<file path="src/rtl/demux32_write_bank_pkg.sv">
// Shared defaults and FSM state type for the demux32 write bank.
package demux32_write_bank_pkg;

  localparam int DEF_DATA_WIDTH = 32;
  localparam int DEF_DEPTH      = 32;
  localparam int DEF_ADDR_WIDTH = 5;

  typedef enum logic {
    IDLE  = 1'b0,
    CLEAR = 1'b1
  } state_t;

endpackage

</file>
<file path="src/rtl/demux32_write_bank_decoder.sv">
// Address to one-hot word-enable decoder; all outputs low when en is low.
// Latency: combinational. Backpressure: none.
module decoder_5x32 #(
  parameter int AW = 5,
  parameter int N  = 32
) (
  input  logic [AW-1:0] addr,
  input  logic          en,
  output logic [N-1:0]  onehot
);

  always_comb begin
    onehot = '0;
    for (int i = 0; i < N; i++) begin
      onehot[i] = en && (addr == AW'(i));
    end
  end

endmodule

</file>
<file path="src/rtl/demux32_write_bank.sv">
// Register bank with one-hot demuxed writes and a DEPTH-cycle clear sweep.
// Latency: write visible on Q and WR_ACK one cycle after acceptance.
// Backpressure: W_READY low while sweeping or when a clear is requested.
module demux32_write_bank
  import demux32_write_bank_pkg::*;
#(
  parameter int DATA_WIDTH = DEF_DATA_WIDTH,
  parameter int DEPTH      = DEF_DEPTH,
  parameter int ADDR_WIDTH = DEF_ADDR_WIDTH,
  parameter int ZERO_REG   = 1
) (
  input  logic                        CLK,
  input  logic                        RST,
  input  logic                        W_VALID,
  output logic                        W_READY,
  input  logic [ADDR_WIDTH-1:0]       W_ADDR,
  input  logic [DATA_WIDTH-1:0]       W_DATA,
  output logic                        WR_ACK,
  input  logic                        CLR_REQ,
  output logic                        BUSY,
  output logic                        CLR_DONE,
  output logic [DEPTH*DATA_WIDTH-1:0] Q
);

  localparam int NDEC = 1 << ADDR_WIDTH;

  state_t                                state;
  logic [ADDR_WIDTH-1:0]                 cnt;
  logic [DEPTH-1:0][DATA_WIDTH-1:0]      mem;
  logic [NDEC-1:0]                       wr_en;
  logic                                  wr_fire;

  assign W_READY = (state == IDLE) && !CLR_REQ;
  assign wr_fire = W_VALID && W_READY;
  assign BUSY    = (state == CLEAR);
  assign Q       = mem;

  // Decoder spans the full address space; enables at or above DEPTH select nothing.
  decoder_5x32 #(
    .AW (ADDR_WIDTH),
    .N  (NDEC)
  ) u_dec (
    .addr   (W_ADDR),
    .en     (wr_fire),
    .onehot (wr_en)
  );

  always_ff @(posedge CLK) begin
    if (RST) begin
      state    <= IDLE;
      cnt      <= '0;
      WR_ACK   <= 1'b0;
      CLR_DONE <= 1'b0;
      mem      <= '0;
    end else begin
      WR_ACK   <= wr_fire;
      CLR_DONE <= 1'b0;

      case (state)
        IDLE: begin
          if (CLR_REQ) begin
            state <= CLEAR;
            cnt   <= '0;
          end
        end
        CLEAR: begin
          mem[cnt] <= '0;
          if (cnt == ADDR_WIDTH'(DEPTH - 1)) begin
            state    <= IDLE;
            cnt      <= '0;
            CLR_DONE <= 1'b1;
          end else begin
            cnt <= cnt + 1'b1;
          end
        end
        default: state <= IDLE;
      endcase

      // Word 0 is never written when it is the hardwired zero register.
      for (int i = 0; i < DEPTH; i++) begin
        if (wr_en[i] && !(ZERO_REG != 0 && i == 0)) begin
          mem[i] <= W_DATA;
        end
      end
    end
  end

endmodule
</file>
<file path="config.mk">
export PLATFORM = ihp-sg13g2
export DESIGN_NAME = demux32_write_bank
export DESIGN_NICKNAME = d
export VERILOG_FILES = /design/src/rtl/demux32_write_bank_pkg.sv /design/src/rtl/demux32_write_bank_decoder.sv /design/src/rtl/demux32_write_bank.sv
export SDC_FILE = /design/constraint.sdc
export NUM_CORES = 2
export LEC_CHECK = 0
export ABC_CLOCK_PERIOD_IN_PS = 3250
export BUFFER_PORTS_ARGS = -buffer_cell sg13g2_buf_2
export CAP_MARGIN = 20
export CORE_ASPECT_RATIO = 1.1
export CORE_MARGIN = 22
export CORE_UTILIZATION = 45
export DETAILED_ROUTE_END_ITERATION = 10
export MAX_ROUTING_LAYER = Metal4
export PLACE_DENSITY = 0.68
export SLEW_MARGIN = 20
export SYNTH_ARGS = -nofsm -noshare
export SYNTH_HDL_FRONTEND = slang
export SYNTH_HIERARCHICAL = 1
export SYNTH_SLANG_ARGS = --single-unit
</file>
<file path="constraint.sdc">
create_clock -name CLK -period 3.25 [get_ports CLK]
set_input_delay 0.4875 -clock CLK [delete_from_list [all_inputs] [get_ports CLK]]
set_output_delay 0.4875 -clock CLK [all_outputs]
set_load 0.05 [all_outputs]
</file>
# --- Yosys cells after proc, flatten, opt, wreduce, memory -nomap -nowiden ---
# Cells that the tools add are included.
totals:
  regBits: 1032
  latch_bits: 0
  ram_bits: 0
  romBits: 0
  input_bits: 41
  output_inout_bits: 1028
  mem_count: 0
classes:
  addsub: 1
  mul: 0
  div: 0
  order_cmp: 2
  eq_ne: 33
  n_shift: 0
  muxes: 41
  bitwise: 3
  n_reduce_logical: 67
ops:
  columns: ["operator", "count"]
  rows:
  - ["AND 1024 bit", 1]
  - ["two-way mux 1024 bit", 1]
  - ["two-way mux 32 bit", 32]
  - ["NOT 1024 bit", 1]
  - ["demux 32 bit (select 5 bit)", 1]
  - ["equality test 5 bit (second input constant)", 17]
  - ["nonzero test 2 bit", 31]
  - ["equality test 5 x 4 -> 1 bit (second input constant)", 8]
  - ["logical AND 1 bit", 34]
  - ["equality test 5 x 3 -> 1 bit (second input constant)", 4]
  - ["equality test 5 x 2 -> 1 bit (second input constant)", 2]
  - ["two-way mux 5 bit", 2]
  - ["case mux 5 bit (2 select lines)", 1]
  - ["less-than comparator 5 x 6 -> 1 bit (second input constant)", 1]
  - ["adder 5 x 1 -> 5 bit (second input constant)", 1]
  - ["equality test 5 x 1 -> 1 bit (second input constant)", 1]
  - [">= comparator 5 x 1 -> 1 bit (second input constant)", 1]
  - ["two-way mux 1 bit", 3]
  - ["!= test 2 bit (second input constant)", 1]
  - ["case mux 1 bit (2 select lines)", 1]
  - ["OR reduction 2 bit", 1]
  - ["zero test 1 bit", 1]
  - ["NOT 1 bit", 1]

# --- Logic depth before layout (Yosys ltp) ---
depth:
  word_depth: 8
  depth_mapped: 10
  depth_no_buf: 7

# --- Cells and area by module ---
# Netlist, hierarchy kept.
by_module_without_submodules:
  columns: ["module", "instances", "cells_per_inst", "area_per_inst_um2", "seq_area_each_um2"]
  rows:
  - ["demux32_write_bank", 1, 5028, 93096.9, 50556.4]
  - ["decoder_5x32", 1, 47, 538.9, 0.0]

# --- Least setup slack after synthesis ---
# No wires, ideal clock.
synth_path:
  path_kind: "input -> register"
  start: "input CLR_REQ"
  end: "register mem (netlist bit Q[290])"
  t_arrival_ns: 1.776
  setup_slack_ns: 1.346
  path_stages: 9
  path_cell_list: "nor2_1 and2_1 nand2b_2 buf_8 nor3_2 buf_2 buf_1 nand3_1 o21ai_1"
synth_between:
  elab_chain_len: 5
  word_cells_on_any_way: 6
  cone_classes: "mux (1); reduce/logical (5)"
synth_rtl:
  columns: ["item", "line", "rtl"]
  rows:
  - ["start: declaration", "demux32_write_bank.sv:19", "input logic CLR_REQ,"]
  - ["zero test 1 bit *", "demux32_write_bank.sv:33", "assign W_READY = (state == IDLE) && !CLR_REQ;"]
  - ["logical AND 1 bit *", "demux32_write_bank.sv:33", null]
  - ["logical AND 1 bit *", "demux32_write_bank.sv:34", "assign wr_fire = W_VALID && W_READY;"]
  - ["via wr_fire", "demux32_write_bank.sv:31", "logic wr_fire;"]
  - ["logical AND 1 bit *", "demux32_write_bank_decoder.sv:15", "onehot[i] = en && (addr == AW'(i));"]
  - ["via wr_en[9]", "demux32_write_bank.sv:30", "logic [NDEC-1:0] wr_en;"]
  - ["two-way mux 32 bit or nonzero test 2 bit (tied branches)", null, null]
  - ["end signal: assignment", "demux32_write_bank.sv:54", "mem <= '0;"]
  - ["end signal: indexed assignment", "demux32_write_bank.sv:67", "mem[cnt] <= '0;"]
  - ["end signal: indexed assignment", "demux32_write_bank.sv:82", "mem[i] <= W_DATA;"]
  - ["end: declaration", "demux32_write_bank.sv:29", "logic [DEPTH-1:0][DATA_WIDTH-1:0] mem;"]
# The timed path passes the listed nets; every way through them passes the cells marked *.
# A chain may end at the register's enable or synchronous reset.

# --- Worst setup path after layout ---
layout_path:
  start: "register state, in the netlist BUSY"
  end: "register mem (netlist bit Q[639])"
layout_between:
  elab_chain_len: 5
  word_cells_on_any_way: 6
  cone_classes: "mux (1); bitwise (1); reduce/logical (4)"
layout_rtl:
  columns: ["item", "line", "rtl"]
  rows:
  - ["start: declaration", "demux32_write_bank.sv:27", "state_t state;"]
  - ["start signal: assignment", "demux32_write_bank.sv:50", "state <= IDLE;"]
  - ["start signal: assignment", "demux32_write_bank.sv:62", "state <= CLEAR;"]
  - ["start signal: assignment", "demux32_write_bank.sv:69", "state <= IDLE;"]
  - ["NOT 1 bit (no source line) *", null, null]
  - ["logical AND 1 bit *", "demux32_write_bank.sv:33", null]
  - ["logical AND 1 bit *", "demux32_write_bank.sv:34", null]
  - ["via wr_fire", "demux32_write_bank.sv:31", null]
  - ["logical AND 1 bit *", "demux32_write_bank_decoder.sv:15", null]
  - ["via wr_en[19]", "demux32_write_bank.sv:30", null]
  - ["two-way mux 32 bit or nonzero test 2 bit (tied branches)", null, null]
# Marked as above.

==> impl_metrics.toml <==
[outcome]
status = "complete, but fails checks"
violations = "max-fanout violations"

[place]
hpwl_um = 242100
gp_congestion = 0.8058
io_buffers = 1068
dp_cells = 7447

[sta]
finalCritPeriodShare_pct = 72.70
setup_viol = 0
worst-slew-pin-transition_ns = 0.7471
final.min_clock_period_ns = 2.363
maxSlewHeadroom_pct = 70.21
fin_worst_skew_ns = 0.01336
rsz0062_at_grt = "false"
max_freq_mhz = 423.3
drv_slew = 0
fanout_violations = 1
hold_viol = 0
tns_ns = 0

[grt]
grt_max_degree = 17
grt.overflow.total = 0
antenna_found_initial = 7
grt_pass1_vias = 45110
grt_pass1_wl_um = 415100
grt_usage_pct = 20.95

[pwr]
p_per_area_nw_per_um2 = 262.3
clockPowerShare_pct = 39.8
pwr-share-comb_pct = 3.6
p_int_w = 0.02546
seq_power_share_pct = 56.7
ir_drop_mv = 15.58
p_sw_w = 0.005045
power.leakage_nw = 6303
p_sw_share_pct = 16.54

[route]
vias = 46880
post_drt_wl_per_cell_um = 40.16
drc = 0
drt_iter0_drc = 3571
wl_metal2_um = 139700
ant_nets = 0
wl_metal3_um = 151400
totalWireLength_um = 306300
route.metal4.wl_um = 15090
via_per_inst = 6.148
first_pass_iters = 5

[floorplan]
dieArea_um2 = 250200
num_rows = 126
pin_count = 1069
tapCellCount = 0
die_y_um = 522.4
core_um2 = 206900
start_util_pct = 45.25
chipWidth_um = 478.9

[cts]
cts_resized = 0
cts-root-buf = "buf_16"
cts_tree = "built"
cts.htree.levels = 5
cts_buffers = 178
clock-sinks = 1032
cts_hold_repair.buffers = 0
clock_path_buffers = 4
cts.reportedPaths.clkPinSlew_ns = 0.03
cts_setup_buffers = 0
clk_latency_ns = 0.42

[final_layout]
fin_cells = 7626
nets = 7668
drive_above_1_share_pct = 17.81
area_growth_pct = 24.26
antenna_cells = 0

[setup_path]
startpoint = "BUSY"
rrSetupSlack_ns = 0.89
worstSetupPathType = "reg2reg"
rr_endpoint = "Q[639]"
path_max_fanout = 8
crit_path_end_kind = "register"
endpoint = "Q[639]"
worstPathArrival_ns = 2.65
critPathRequiredTime_ns = 3.54
crit_path_start_kind = "register"
r2r_cells = 9
worstReg2RegStart = "BUSY"

[synth]
yosysWarnings = 4
syn_inst = 5074
syn_area_um2 = 93620
syn-mean-instance-area_um2 = 18.45

[worst_hold_path]
hold_start = "RST"
hp-class = "in2reg"

[run]
maxCapViolCount = 0
area by class of cell:
type,instances,area (um2)
tie cells,1032,7490
inverters,36,197.8
flip-flops and latches,1032,50560
repair buffers,2071,17220
fillers,11180,90560
clock buffers,179,8119
multi-input cells,3276,32760
critical path: stages, from the launching register on:
cell,delay [ns]
dfrbpq_1,0.24
nor2_1,0.19
and2_1,0.19
nand2_1,0.36
buf_1,0.22
nor3_1,0.49
buf_8,0.21
buf_1,0.15
nand3b_1,0.11
o21ai_1,0.07
state kept, by name, indices dropped and copies added, names as in the netlist:
signal and cells:
cnt 5, BUSY 1, CLR_DONE 1, WR_ACK 1, Q 1024
power by group through the flow:
| stage | logic [W] | clock network, W | registers [W] |
|---|---|---|---|
| 6_report | 0.00109 | 0.0121 | 0.0173 |
| 2_1_floorplan | 0.000703 | 0 | 0.0175 |
| 3_3_place_gp | 0.00106 | 0 | 0.0174 |
| 3_5_place_dp | 0.00107 | 0 | 0.0174 |
| 4_1_cts | 0.00107 | 0.0121 | 0.0173 |
| 5_1_grt | 0.00119 | 0.0126 | 0.0173 |
per-layer routing:
layer | share of wire (%) | global-route usage (%)
Metal5 | 0 | -
Metal4 | 4.9 | 0.6281
Metal3 | 49 | 26.93
Metal2 | 46 | 33.81
metrics by stage:
step           setup WS, ns  util (%)  power [W]  instance area, um2  hold WS, ns
3_5_place_dp         0.5571     52.30    0.01849              108200       0.2645
2_1_floorplan         1.348         -    0.01817              101100       0.3664
3_3_place_gp         0.6142     52.30    0.01848              108200       0.2637
6_report             0.8874     56.23    0.03051              116300       0.2458
4_1_cts              0.8837     56.23    0.03045              116300       0.1361
5_1_grt              0.7019     56.23    0.03106              116300       0.1492
how the worst min path moves through the flow:
stage	end	slack [ns]	cells past startpoint
6_report	Q[6]	0.25	2
2_1_floorplan	cnt[0]	0.37	3
5_1_grt	Q[6]	0.15	2
3_5_place_dp	Q[3]	0.26	2
3_3_place_gp	Q[3]	0.26	2
4_1_cts	Q[6]	0.14	2
cell usage in the layout (no fill, tap or decap), types with 2 or more instances in the layout:
| cell | instances |
|---|---|
| inv_1 | 35 |
| nand2_1 | 166 |
| tiehi | 1032 |
| nor2b_1 | 161 |
| nand4_1 | 5 |
| nand3b_1 | 832 |
| buf_2 | 1119 |
| buf_4 | 10 |
| a21oi_1 | 164 |
| dfrbpq_1 | 1032 |
| nor3_2 | 36 |
| buf_1 | 937 |
| o21ai_1 | 993 |
| nor2_1 | 6 |
| nor3_1 | 53 |
| buf_8 | 5 |
| and2_1 | 3 |
| nand3_1 | 835 |
| or2_1 | 4 |
| nand2b_1 | 6 |
| nand2_2 | 2 |
| buf_16 | 179 |
| nand2b_2 | 6 |
Power figures use the tool's default switching activity.
